==> src/rtl/mdu_pkg.sv <==
// mult_div_unit shared types: op encodings, FSM states, op helpers.
// Divide support is enabled by defining MDU_DIV_EN.
package mdu_pkg;

  localparam logic [1:0] ENC_MULTU = 2'b00;
  localparam logic [1:0] ENC_MULT  = 2'b01;
  localparam logic [1:0] ENC_DIVU  = 2'b10;
  localparam logic [1:0] ENC_DIV   = 2'b11;

  typedef enum logic [1:0] {
    OP_MULTU = ENC_MULTU,
    OP_MULT  = ENC_MULT,
    OP_DIVU  = ENC_DIVU,
    OP_DIV   = ENC_DIV
  } mdu_op_t;

  typedef enum logic [1:0] {
    S_IDLE = 2'b00,
    S_CALC = 2'b01,
    S_FIN  = 2'b10
  } mdu_state_t;

  function automatic logic op_signed(mdu_op_t op);
    return (op == OP_MULT) || (op == OP_DIV);
  endfunction

  function automatic logic op_is_div(mdu_op_t op);
    return (op == OP_DIVU) || (op == OP_DIV);
  endfunction

endpackage

==> src/rtl/mult_div_unit_if.sv <==
// Request/response bundle between the pipeline and mult_div_unit.
// The MDU sits on the slave side; the pipeline drives the master side.
interface mult_div_unit_if #(
  parameter int WIDTH = 32
);
  logic             start;
  logic [1:0]       op;
  logic [WIDTH-1:0] src_a;
  logic [WIDTH-1:0] src_b;
  logic             hi_we;
  logic             lo_we;
  logic [WIDTH-1:0] wdata;
  logic             busy;
  logic             done;
  logic             div_zero;
  logic [WIDTH-1:0] hi;
  logic [WIDTH-1:0] lo;

  modport master (
    output start, op, src_a, src_b,
    output hi_we, lo_we, wdata,
    input  busy, done, div_zero, hi, lo
  );

  modport slave (
    input  start, op, src_a, src_b,
    input  hi_we, lo_we, wdata,
    output busy, done, div_zero, hi, lo
  );
endinterface

==> src/rtl/mdu_step.sv <==
// One radix-2 step of the MDU engine over a {upper, lower} accumulator.
// Restoring divide step is compiled only when MDU_DIV_EN is defined.
module mdu_step #(
  parameter int WIDTH = 32
) (
`ifdef MDU_DIV_EN
  input  logic               div_i,
`endif
  input  logic [2*WIDTH:0]   acc_i,
  input  logic [WIDTH-1:0]   b_i,
  output logic [2*WIDTH:0]   acc_o
);

  logic [WIDTH:0]   sum;
  logic [2*WIDTH:0] mul;
`ifdef MDU_DIV_EN
  logic [2*WIDTH:0] sh;
  logic [WIDTH:0]   diff;
  logic [2*WIDTH:0] dv;
`endif

  always_comb begin
    sum = acc_i[2*WIDTH:WIDTH]
        + (acc_i[0] ? {1'b0, b_i} : '0);
    mul = {1'b0, sum, acc_i[WIDTH-1:1]};
`ifdef MDU_DIV_EN
    sh   = {acc_i[2*WIDTH-1:0], 1'b0};
    diff = sh[2*WIDTH:WIDTH] - {1'b0, b_i};
    // borrow out means the trial subtract failed: keep shifted value
    dv   = diff[WIDTH] ? sh
         : {diff, sh[WIDTH-1:1], 1'b1};
    acc_o = div_i ? dv : mul;
`else
    acc_o = mul;
`endif
  end

endmodule

==> src/rtl/mult_div_unit.sv <==
// Multi-cycle multiply/divide unit with architectural HI/LO.
// Define MDU_DIV_EN to build the divide datapath.
module mult_div_unit
  import mdu_pkg::*;
#(
  parameter int WIDTH = 32
) (
  input  logic            clk,
  input  logic            rst,
  mult_div_unit_if.slave  mdu
);

  localparam int CW = $clog2(WIDTH);

  mdu_state_t       state_q, state_d;
  logic [CW-1:0]    cnt_q, cnt_d;
  logic [2*WIDTH:0] acc_q, acc_d, step_acc;
  logic [WIDTH-1:0] b_q, b_d;
  logic [WIDTH-1:0] hi_q, hi_d;
  logic [WIDTH-1:0] lo_q, lo_d;
  logic             neg_q, neg_d;
  logic             dz_q, dz_d;
  logic             done_q, done_d;
  logic             dzo_q, dzo_d;
`ifdef MDU_DIV_EN
  logic             div_q, div_d;
  logic             rneg_q, rneg_d;
  logic [WIDTH-1:0] quo, rem;
`endif

  mdu_op_t          op_in;
  logic             sgn_in;
  logic [WIDTH-1:0] a_mag, b_mag;
  logic [2*WIDTH-1:0] prod;

  mdu_step #(.WIDTH(WIDTH)) u_step (
`ifdef MDU_DIV_EN
    .div_i (div_q),
`endif
    .acc_i (acc_q),
    .b_i   (b_q),
    .acc_o (step_acc)
  );

  assign op_in  = mdu_op_t'(mdu.op);
  assign sgn_in = op_signed(op_in);

  always_comb begin
    state_d = state_q;
    cnt_d   = cnt_q;
    acc_d   = acc_q;
    b_d     = b_q;
    hi_d    = hi_q;
    lo_d    = lo_q;
    neg_d   = neg_q;
    dz_d    = dz_q;
    done_d  = 1'b0;
    dzo_d   = 1'b0;
`ifdef MDU_DIV_EN
    div_d   = div_q;
    rneg_d  = rneg_q;
    quo     = '0;
    rem     = '0;
`endif
    a_mag   = (sgn_in && mdu.src_a[WIDTH-1])
            ? -mdu.src_a : mdu.src_a;
    b_mag   = (sgn_in && mdu.src_b[WIDTH-1])
            ? -mdu.src_b : mdu.src_b;
    prod    = '0;

    unique case (state_q)
      S_IDLE: begin
        if (mdu.hi_we) hi_d = mdu.wdata;
        if (mdu.lo_we) lo_d = mdu.wdata;
        if (mdu.start) begin
          acc_d = {{(WIDTH+1){1'b0}}, a_mag};
          b_d   = b_mag;
          cnt_d = CW'(WIDTH-1);
          neg_d = sgn_in
                & (mdu.src_a[WIDTH-1] ^ mdu.src_b[WIDTH-1]);
          dz_d  = 1'b0;
          state_d = S_CALC;
`ifdef MDU_DIV_EN
          div_d  = op_is_div(op_in);
          rneg_d = sgn_in & mdu.src_a[WIDTH-1];
          if (op_is_div(op_in) && (mdu.src_b == '0)) begin
            dz_d    = 1'b1;
            state_d = S_FIN;
          end
`else
          // without the divider, divide ops report as unsupported
          if (op_is_div(op_in)) begin
            dz_d    = 1'b1;
            state_d = S_FIN;
          end
`endif
        end
      end
      S_CALC: begin
        acc_d = step_acc;
        cnt_d = cnt_q - 1'b1;
        if (cnt_q == '0) state_d = S_FIN;
      end
      S_FIN: begin
        state_d = S_IDLE;
        done_d  = 1'b1;
        if (dz_q) begin
          dzo_d = 1'b1;
`ifdef MDU_DIV_EN
        end else if (div_q) begin
          quo  = acc_q[WIDTH-1:0];
          rem  = acc_q[2*WIDTH-1:WIDTH];
          lo_d = neg_q  ? -quo : quo;
          hi_d = rneg_q ? -rem : rem;
`endif
        end else begin
          prod = acc_q[2*WIDTH-1:0];
          if (neg_q) prod = -prod;
          hi_d = prod[2*WIDTH-1:WIDTH];
          lo_d = prod[WIDTH-1:0];
        end
      end
      default: state_d = S_IDLE;
    endcase
  end

  always_ff @(posedge clk) begin
    if (rst) begin
      state_q <= S_IDLE;
      cnt_q   <= '0;
      acc_q   <= '0;
      b_q     <= '0;
      hi_q    <= '0;
      lo_q    <= '0;
      neg_q   <= 1'b0;
      dz_q    <= 1'b0;
      done_q  <= 1'b0;
      dzo_q   <= 1'b0;
`ifdef MDU_DIV_EN
      div_q   <= 1'b0;
      rneg_q  <= 1'b0;
`endif
    end else begin
      state_q <= state_d;
      cnt_q   <= cnt_d;
      acc_q   <= acc_d;
      b_q     <= b_d;
      hi_q    <= hi_d;
      lo_q    <= lo_d;
      neg_q   <= neg_d;
      dz_q    <= dz_d;
      done_q  <= done_d;
      dzo_q   <= dzo_d;
`ifdef MDU_DIV_EN
      div_q   <= div_d;
      rneg_q  <= rneg_d;
`endif
    end
  end

  assign mdu.busy     = (state_q != S_IDLE);
  assign mdu.done     = done_q;
  assign mdu.div_zero = dzo_q;
  assign mdu.hi       = hi_q;
  assign mdu.lo       = lo_q;

endmodule

==> src/flat_wrapper.sv <==
// flat-port wrapper written by rule: the top's interface ports become plain ports
module mult_div_unit_flat import mdu_pkg::*;
#(
  parameter int WIDTH = 32
)
  (clk, rst, mdu_start, mdu_op, mdu_src_a, mdu_src_b, mdu_hi_we, mdu_lo_we, mdu_wdata, mdu_busy, mdu_done, mdu_div_zero, mdu_hi, mdu_lo);
  mult_div_unit_if #(.WIDTH(WIDTH)) mdu_i ();
  input  logic clk;
  input  logic rst;
  input wire logic [$bits(mdu_i.start)-1:0] mdu_start;
  input wire logic [$bits(mdu_i.op)-1:0] mdu_op;
  input wire logic [$bits(mdu_i.src_a)-1:0] mdu_src_a;
  input wire logic [$bits(mdu_i.src_b)-1:0] mdu_src_b;
  input wire logic [$bits(mdu_i.hi_we)-1:0] mdu_hi_we;
  input wire logic [$bits(mdu_i.lo_we)-1:0] mdu_lo_we;
  input wire logic [$bits(mdu_i.wdata)-1:0] mdu_wdata;
  output wire logic [$bits(mdu_i.busy)-1:0] mdu_busy;
  output wire logic [$bits(mdu_i.done)-1:0] mdu_done;
  output wire logic [$bits(mdu_i.div_zero)-1:0] mdu_div_zero;
  output wire logic [$bits(mdu_i.hi)-1:0] mdu_hi;
  output wire logic [$bits(mdu_i.lo)-1:0] mdu_lo;
  assign mdu_i.start = mdu_start;
  assign mdu_i.op = mdu_op;
  assign mdu_i.src_a = mdu_src_a;
  assign mdu_i.src_b = mdu_src_b;
  assign mdu_i.hi_we = mdu_hi_we;
  assign mdu_i.lo_we = mdu_lo_we;
  assign mdu_i.wdata = mdu_wdata;
  assign mdu_busy = mdu_i.busy;
  assign mdu_done = mdu_i.done;
  assign mdu_div_zero = mdu_i.div_zero;
  assign mdu_hi = mdu_i.hi;
  assign mdu_lo = mdu_i.lo;
  mult_div_unit #(.WIDTH(WIDTH)) u_core (.clk(clk), .rst(rst), .mdu(mdu_i));
endmodule
==> config.mk <==
export PLATFORM = ihp-sg13g2
export DESIGN_NAME = mult_div_unit_flat
export DESIGN_NICKNAME = d
export VERILOG_FILES = /design/src/rtl/mdu_pkg.sv /design/src/rtl/mult_div_unit_if.sv /design/src/rtl/mdu_step.sv /design/src/rtl/mult_div_unit.sv /design/src/flat_wrapper.sv
export SDC_FILE = /design/constraint.sdc
export NUM_CORES = 1
export LEC_CHECK = 0
export BUFFER_PORTS_ARGS = -buffer_cell sg13g2_buf_1
export CAP_MARGIN = 20
export CORE_AREA = 22 22 277 305
export DETAILED_ROUTE_END_ITERATION = 7
export DIE_AREA = 0 0 299 327
export PLACE_DENSITY_LB_ADDON = 0.15
export SLEW_MARGIN = 30
export SYNTH_ARGS = -nofsm -noshare
export SYNTH_HDL_FRONTEND = slang
export SYNTH_SLANG_ARGS = --single-unit
==> constraint.sdc <==
create_clock -name clk -period 3.12 [get_ports clk]
set_input_delay 0.624 -clock clk [delete_from_list [all_inputs] [get_ports clk]]
set_output_delay 0.624 -clock clk [all_outputs]
set_load 0.01 [all_outputs]
==> flow_summary.yaml, run 1 <==
power_and_ir_drop:
  clockPowerShare_pct: 42.7
  vdd_ir_drop_max_v: 0.00404
  sw_frac_of_total_pct: 22.2
  switchingPower_mw: 1.67
  total_power_mw: 7.51
  cell_internal_pwr_mw: 5.84
  p_leak_nw: 2800
  cellPowerDensity_nw_per_um2: 268
  seqPwrFrac_pct: 44.8
  share_comb_of_total_power_pct: 12.6
route:
  metal3WireLength_um: 28800
  route.detailed.drc: 0
  ant_nets: 0
  via_per_inst: 5.92
  wl_metal4_um: 1640
  drt-pass1-iter-count: 5
  drt_iter0_drc: 634
  detail_route.wl_per_cell_um: 28.4
  metal2_length_um: 31700
  routed_wl_um: 62200
  num_vias: 12955
setup_path:
  path_buf_inv: 1
  crit_fanout: 6
  cp.arrival_ns: 2.83
  path_class: "in -> reg"
  cp.required_ns: 3.27
  endpoint_kind: "flop"
  cp_cell_sequence: "buf_1, nor4_2, nand4_1, nor4_1, and2_1, and4_1, and3_2, and2_1, nand2b_1, nor4_2, nor2_1, xnor2_1, a221oi_1"
  cpLargestDelayFamily: "simple AND/OR/NAND/NOR gates"
  critPathLaunchType: "primary input"
  slowest_delay_ns: 0.25
  crit_slowest_cell: "nor4_2"
cells_and_area:
  layout_common_cells: "buf_1 (337), nor2_1 (234), nand2_1 (219), a21oi_1 (176)"
  layout-drive-gt1-share_pct: 2.88
  nets: 2283
  layout-area-overhead-vs-synth_pct: 17.3
  num_antenna_cells: 0
  final_util_pct: 39.4
  fill_cells: 4678
  mostFrequentLayoutCell: "buf_1"
synth:
  avgSynthCellArea_sq_um: 12.9
  synth.largest_area_cell: "dfrbpq_1"
  synth_area_leaders: "dfrbpq_1 (35%), nor2_1 (7.1%), xnor2_1 (6.8%)"
  ys_ff_latch: 171
  yosys.area.top_type_share_pct: 35.0
  syn-cell-area_sq_um: 23900
  synth_cells: 1860
  ys_seq_area_share_pct: 35.0
  ys.flop_type: "dfrbpq_1"
  synthDistinctLibCells: 34
  synth_warnings: 1
timing:
  worstMarginPinSlew_ns: 0.487
  period_needed_ns: 2.68
  min_period_over_period_pct: 85.9
  finalClockSkew_ns: 0.00723
  fmax_mhz: 373
  slew_violations: 0
  drv_fanout: 1
  maxSlewHeadroom_pct: 80.6
  setup_viol: 0
  finalSetupTns_ns: 0
  rsz0062_at_grt: "false"
  hold_viol: 0
global_routing:
  grt-ovfl-total: 0
  grt_pass1_vias: 13117
  grt_max_degree: 17
  grt.total_usage_pct: 8.22
  antenna_found_initial: 0
  grt_pass1_wl_um: 92800
placed_design:
  io_buffers: 169
  dp_hpwl_um: 51700
  place.gp.congestion: 0.540
cts:
  cts_setup_buffers: 0
  path_clk_slew_ns: 0.02
  clock_path_buffers: 3
  htreeDepth: 5
  cts_sinks: 171
  cts_made_buffers: 49
  cts_tree: "done"
  postCtsHoldBufs: 0
  cts_root_buf: "buf_16"
  clkLatencyLatePin_ns: 0.30
  cts_resized: 0
floorplan:
  placementRows: 74
  coreArea_sq_um: 71300
  die-area_sq_um: 97800
  die_x_um: 299
  die_h_um: 327
  initial_utilization_pct: 33.6
  taps: 0
  ios: 170
run_status:
  run_status: "complete, but fails checks"
  violations: "fanout limit"
job:
  cap_viol_max_count: 0
worst_hold_path:
  hold_path.class: "reg -> reg"
-- layer usage --
metal | share of wire [%] | track usage (%) | up-vias
Metal4 | 2.6 | 0.0394 | 4
Metal2 | 51 | 19.8 | 5936
Metal5 | 0.072 | 0 | -
Metal1 | - | - | 6791
Metal3 | 46 | 13.7 | 224
-- registers in the layout (all words and copies together), names as in the netlist --
| signal | flops |
|---|---|
| u_core.mdu.lo | 32 |
| u_core.acc_q | 64 |
| u_core.neg_q | 1 |
| u_core.mdu.div_zero | 1 |
| u_core.state_q | 2 |
| u_core.b_q | 32 |
| u_core.dz_q | 1 |
| u_core.mdu.done | 1 |
| u_core.mdu.hi | 32 |
| u_core.cnt_q | 5 |
-- cell families after synthesis --
kind of cell / synth area share [%]
flip-flops: 35.0
XOR/XNOR: 10.7
buffers and inverters: 9.21
AO/OA/AOI/OAI: 18.8
multiplexers: 0.0758
AND/OR/NAND/NOR: 26.2
other: 0.0303
-- power by group through the flow --
stage,clock network [mW],registers [mW],logic (mW)
after floorplan,0,3.30,0.692
after global placement,0,3.39,0.943
after detailed placement,0,3.39,0.946
after CTS,3.23,3.37,0.951
after global routing,3.33,3.39,1.06
final,3.21,3.36,0.944
-- path summary, 6_finish.rpt --
| check | startpoint | to | slack, ns | cells past startpoint |
|---|---|---|---|---|
| max | mdu_src_a[0] | u_core.acc_q[29] | 0.44 | 13 |
| min | u_core.mdu.lo[2] | u_core.mdu.lo[2] | 0.29 | 2 |
| max reg2reg | u_core.acc_q[0] | u_core.acc_q[60] | 0.53 | 17 |
| min reg2reg | u_core.mdu.lo[2] | u_core.mdu.lo[2] | 0.29 | 2 |
-- synth_stat cells (18+ instances only) --
master,n
xor2_1,65
a22oi_1,76
nor3_1,73
a221oi_1,21
buf_2,18
nand2_1,219
nand2b_1,33
and2_1,20
nand3_1,50
a21oi_1,176
inv_1,63
xnor2_1,112
or2_1,30
o21ai_1,157
dfrbpq_1,171
nor2_1,234
buf_1,214
a21o_1,27
-- layout make-up --
class | instances | area, sq um | area share, %
Sequential cell | 171 | 8380 | 29.8
Timing Repair Buffer | 341 | 2490 | 8.86
Tie cell | 171 | 1240 | 4.42
Inverter | 63 | 343 | 1.22
Clock inverter | 11 | 59.9 | 0.213
Multi-Input combinational cell | 1383 | 13400 | 47.5
Clock buffer | 49 | 2220 | 7.91
-- worst register-to-register path: cells and delay by family (launching register included) --
family | cells | stage delay [ns]
flops | 1 | 0.25
simple gates | 6 | 0.71
xor+xnor | 1 | 0.13
compound gates | 5 | 0.57
buf+inv | 5 | 0.79
-- through the flow --
step	hold WS (ns)	setup WS, ns	instance area (sq um)	instances
floorplan	0.263	0.495	25200	2030
global placement	0.287	0.244	25800	2129
detailed placement	0.290	0.213	25800	2129
CTS	0.295	0.509	28100	2189
global route	0.310	0.226	28100	2189
finish	0.292	0.440	28100	2189
No activity file was read; power rests on OpenSTA's default activity.
==> run 2, diff against run 1 <==
--- a/config.mk
+++ b/config.mk
@@ -11,6 +11,7 @@
 export DETAILED_ROUTE_END_ITERATION = 7
 export DIE_AREA = 0 0 299 327
 export PLACE_DENSITY_LB_ADDON = 0.15
+export RECOVER_POWER = 100
 export SLEW_MARGIN = 30
 export SYNTH_ARGS = -nofsm -noshare
 export SYNTH_HDL_FRONTEND = slang
==> run 2 against run 1 <==
Net effect:
- the run still ends with fanout limit unresolved
- wire length barely moved
- sequential power about the same
- utilization decreased by 0.082 points
- sequential share of layout area up 0.062 points
- first-iteration DRC count down 1.1%
- critical path type unchanged
- critical endpoint unchanged
- largest cell class unchanged
- highest routed layer unchanged
==> flow_summary.yaml, run 2 (synthesis gave the netlist of run 1 again) <==
timing:
  worstMarginPinSlew_ns: 0.490
  finalClockSkew_ns: 0.00711
  hold_viol: 0
  fmax_mhz: 357
  slew_violations: 0
  rsz0062_at_grt: "false"
  maxSlewHeadroom_pct: 80.5
  drv_fanout: 1
  whs_ns: 0.292
  min_period_over_period_pct: 89.8
  finalSetupTns_ns: 0
  setup_viol: 0
  period_needed_ns: 2.80
global_routing:
  grt_pass1_wl_um: 92800
  grt-ovfl-total: 0
  grt.total_usage_pct: 8.22
  metal3_usage_pct: 13.7
  grt_max_degree: 17
  metal4_usage_pct: 0.0394
  busiest_layer: "Metal2"
  metal2_usage_pct: 19.8
  antenna_found_initial: 0
  grt_pass1_vias: 13117
cts:
  cts_setup_buffers: 0
  htreeDepth: 5
  cts_sinks: 171
  path_clk_slew_ns: 0.02
  cts_resized: 0
  cts_tree: "done"
  postCtsHoldBufs: 0
  clkLatencyLatePin_ns: 0.30
  cts_root_buf: "buf_16"
  cts_made_buffers: 49
  clock_path_buffers: 3
setup_path:
  cpLargestDelayFamily: "simple AND/OR/NAND/NOR gates"
  critPathLaunchType: "primary input"
  path_buf_inv: 1
  crit_fanout: 6
  path_class: "in -> reg"
  endpoint_kind: "flop"
  slowest_delay_ns: 0.32
  cp_cell_sequence: "buf_1, nor4_1, nand4_1, nor4_1, and2_1, and4_1, and3_2, and2_1, nand2b_1, nor4_2, nor2_1, xnor2_1, a221oi_1"
  cp.required_ns: 3.27
  cp.arrival_ns: 2.96
  crit_slowest_cell: "nor4_1"
floorplan:
  coreArea_sq_um: 71300
  die_h_um: 327
  die_x_um: 299
  initial_utilization_pct: 33.6
  taps: 0
  ios: 170
  placementRows: 74
  die-area_sq_um: 97800
cells_and_area:
  nets: 2283
  mostFrequentLayoutCell: "buf_1"
  num_antenna_cells: 0
  layout-drive-gt1-share_pct: 2.51
  layout-area-overhead-vs-synth_pct: 17.1
  largest_reg_flops: 64
  registers.top_by_ff_count: "u_core.acc_q"
  layout_common_cells: "buf_1 (339), nor2_1 (234), nand2_1 (220), a21oi_1 (176)"
  finish.instance_area_sq_um: 28000
placed_design:
  dp_hpwl_um: 51700
  placed_cell_area_sq_um: 25800
  io_buffers: 169
  place.gp.congestion: 0.540
route:
  routed_wl_um: 62300
  detail_route.wl_per_cell_um: 28.4
  num_vias: 12960
  drt_iter0_drc: 627
  via_per_inst: 5.92
  route.detailed.drc: 0
  ant_nets: 0
  drt-pass1-iter-count: 5
power_and_ir_drop:
  cellPowerDensity_nw_per_um2: 268
  p_leak_nw: 2800
  vdd_ir_drop_max_v: 0.00404
job:
  cap_viol_max_count: 0
worst_hold_path:
  hold_path.class: "reg -> reg"
run_status:
  violations: "fanout limit"
  run_status: "complete, but fails checks"
-- run 2: cell count changes in the layout (fill, tap and decap cells not counted) --
cell,delta
nor4_1,+4
nor4_2,-4
buf_1,+2
buf_2,-2
nand2_1,+1
nand2_2,-1
nor3_1,+1
nor3_2,-1
-- run 2: final timing paths --
kind / slack [ns] / end / cells after the start / start
min: 0.29 / u_core.mdu.lo[2] / 2 / u_core.mdu.lo[2]
max reg2reg: 0.42 / u_core.mdu.hi[30] / 13 / u_core.acc_q[0]
min reg2reg: 0.29 / u_core.mdu.lo[2] / 2 / u_core.mdu.lo[2]
max: 0.32 / u_core.acc_q[29] / 13 / mdu_src_a[0]
-- run 2: area by class of cell --
cell class / instances / area [sq um]
inverter: 63 / 343
clock buffer: 49 / 2220
clock inverter: 11 / 59.9
fill: 4685 / 43300
timing repair buffer: 341 / 2480
tie: 171 / 1240
sequential: 171 / 8380
multi-input combinational: 1383 / 13300
-- run 2: where the power goes --
group | switching (mW) | total [mW] | internal [mW]
clock | 0.914 | 3.20 | 2.29
combinational | 0.614 | 0.943 | 0.329
sequential | 0.138 | 3.36 | 3.23
total | 1.67 | 7.51 | 5.84
-- run 2: worst register-to-register path: cells and delay by family, from the launching register on --
kind / cells / stage delay (ns)
AOI/OAI and AO/OA: 2 / 0.23
buffers and inverters: 1 / 0.20
and+or+nand+nor: 9 / 1.80
xor gates and xnor gates: 1 / 0.11
DFF: 1 / 0.23
-- run 2: through the flow --
step	worst slack (ns)	power (mW)	std cells	util (%)
after floorplan	0.495	3.99	2030	-
after global placement	0.244	4.33	2129	36.2
after detailed placement	0.213	4.34	2129	36.2
after CTS	0.509	7.55	2189	39.4
after global routing	0.138	7.77	2189	39.3
final	0.317	7.51	2189	39.3
-- run 2: layer usage --
metal	routed length, um	up-vias
Metal5	44	-
Metal4	1660	7
Metal3	28900	227
Metal2	31700	5942
Metal1	-	6784
==> run 3, diff against run 2 <==
--- a/config.mk
+++ b/config.mk
@@ -11,7 +11,7 @@
 export DETAILED_ROUTE_END_ITERATION = 7
 export DIE_AREA = 0 0 299 327
 export PLACE_DENSITY_LB_ADDON = 0.15
-export RECOVER_POWER = 100
+export RECOVER_POWER = 50
 export SLEW_MARGIN = 30
 export SYNTH_ARGS = -nofsm -noshare
 export SYNTH_HDL_FRONTEND = slang
==> run 3 against run 2 <==
Net effect:
- the flow still finishes with violations (fanout limit)
- critical path type unchanged
- die area did not move
- combinational power barely moved
- register-to-register slack barely moved
- final cell count did not move
- sequential power barely moved
==> flow_summary.yaml, run 3 (synthesis gave the netlist of run 1 again) <==
cells_and_area:
  final_util_pct: 39.4
  finish.instance_area_sq_um: 28100
  layout-area-overhead-vs-synth_pct: 17.2
  registers.top_by_ff_count: "u_core.acc_q"
  fill_cells: 4681
  nets: 2283
  seq_area_sq_um: 8380
  mostFrequentLayoutCell: "buf_1"
  num_antenna_cells: 0
  multiInputGateArea_sq_um: 13300
  layout-drive-gt1-share_pct: 2.74
  largest_reg_flops: 64
  layout_common_cells: "buf_1 (338), nor2_1 (234), nand2_1 (219), a21oi_1 (176)"
power_and_ir_drop:
  cellPowerDensity_nw_per_um2: 268
  total_power_mw: 7.51
  seqPwrFrac_pct: 44.8
  sw_frac_of_total_pct: 22.2
  p_leak_nw: 2800
  vdd_ir_drop_max_v: 0.00404
  clockPowerShare_pct: 42.7
  cell_internal_pwr_mw: 5.84
  share_comb_of_total_power_pct: 12.5
  switchingPower_mw: 1.67
setup_path:
  cp.depth: 13
  reg2reg_depth: 13
  crit_slowest_cell: "nor4_1"
  r2r-start: "u_core.acc_q[0]"
  worstSetupStartpoint: "mdu_src_a[0]"
  crit_fanout: 6
  cp_cell_sequence: "buf_1, nor4_1, nand4_1, nor4_1, and2_1, and4_1, and3_2, and2_1, nand2b_1, nor4_2, nor2_1, xnor2_1, a221oi_1"
  slowest_delay_ns: 0.32
  cp.required_ns: 3.27
  path_buf_inv: 1
  critPathLaunchType: "primary input"
  path_class: "in -> reg"
  endpoint_kind: "flop"
  cpLargestDelayFamily: "simple AND/OR/NAND/NOR gates"
  cp.arrival_ns: 2.95
run_status:
  violations: "fanout limit"
  run_status: "complete, but fails checks"
placed_design:
  io_buffers: 169
  place.gp.congestion: 0.540
  placed_cell_area_sq_um: 25800
  dp_hpwl_um: 51700
cts:
  cts_sinks: 171
  clkLatencyLatePin_ns: 0.30
  cts_made_buffers: 49
  postCtsHoldBufs: 0
  clock_path_buffers: 3
  cts_resized: 0
  cts_tree: "done"
  path_clk_slew_ns: 0.02
  cts_root_buf: "buf_16"
  htreeDepth: 5
  cts_setup_buffers: 0
global_routing:
  busiest_layer: "Metal2"
  metal3_usage_pct: 13.7
  grt_max_degree: 17
  grt.total_usage_pct: 8.22
  metal2_usage_pct: 19.8
  metal4_usage_pct: 0.0394
  grt_pass1_wl_um: 92800
  grt_pass1_vias: 13117
  grt-ovfl-total: 0
  antenna_found_initial: 0
route:
  drt-pass1-iter-count: 5
  route.detailed.drc: 0
  drt_iter0_drc: 644
  detail_route.wl_per_cell_um: 28.4
  routed_wl_um: 62200
  ant_nets: 0
  num_vias: 12964
  via_per_inst: 5.92
timing:
  min_period_over_period_pct: 89.7
  period_needed_ns: 2.80
  maxSlewHeadroom_pct: 80.4
  worstMarginPinSlew_ns: 0.491
  fmax_mhz: 357
  drv_fanout: 1
  rsz0062_at_grt: "false"
  finalClockSkew_ns: 0.00613
  finalSetupTns_ns: 0
  slew_violations: 0
  hold_viol: 0
  setup_viol: 0
job:
  cap_viol_max_count: 0
floorplan:
  placementRows: 74
  die_h_um: 327
  die-area_sq_um: 97800
  taps: 0
  die_x_um: 299
  initial_utilization_pct: 33.6
  ios: 170
  coreArea_sq_um: 71300
worst_hold_path:
  hold_path.class: "reg -> reg"
  holdPathStages: 2
  hp-start: "u_core.mdu.lo[2]"
==> run 3: changes by cell type in the layout (fill, tap and decap cells not counted) <==
cell	delta
nor4_2	+2
nor4_1	-2
nor3_1	-1
buf_1	-1
nand2_1	-1
nand2_2	+1
nor3_2	+1
buf_2	+1
==> run 3: area by class of cell <==
type                    count  share of cell area [%]
inverters                  63                    1.22
tie cells                 171                    4.42
clock inverters            11                   0.213
flip-flops and latches    171                    29.9
clock buffers              49                    7.92
multi-input cells        1383                    47.5
repair buffers            341                    8.86
==> run 3: routing by layer <==
metal,up-vias,wire length [um]
Metal4,4,1600
Metal5,-,40
Metal2,5954,31700
Metal3,217,28900
Metal1,6789,-
==> run 3: per-stage QoR <==
stage | hold WS, ns | worst slack [ns] | std cells
floorplan | 0.263 | 0.495 | 2030
global placement | 0.287 | 0.244 | 2129
detailed placement | 0.290 | 0.213 | 2129
CTS | 0.295 | 0.509 | 2189
global route | 0.310 | 0.168 | 2189
finish | 0.292 | 0.320 | 2189
==> run 3: worst reg2reg max path: stages (launching register included) <==
cell      delay, ns
dfrbpq_1       0.23
or4_1          0.29
nor4_2         0.18
nand3b_1       0.21
nor4_1         0.39
nand3_1        0.21
buf_1          0.18
nor3_1         0.19
nand2_1        0.17
nor3_1         0.16
nor3_1         0.07
nand3b_1       0.15
a22oi_1        0.11
nor2_1         0.04
==> run 3: final timing paths <==
| path | end | slack [ns] |
|---|---|---|
| worst max-delay path | u_core.acc_q[29] | 0.32 |
| worst min-delay path | u_core.mdu.lo[2] | 0.29 |
| worst max register to register | u_core.mdu.hi[15] | 0.42 |
| worst min register to register | u_core.mdu.lo[2] | 0.29 |
==> run 3: power by group through the flow <==
stage	logic, mW	registers [mW]	clock network, mW
floorplan	0.692	3.30	0
global placement	0.943	3.39	0
detailed placement	0.946	3.39	0
CTS	0.951	3.37	3.23
global route	1.06	3.39	3.33
finish	0.942	3.36	3.20
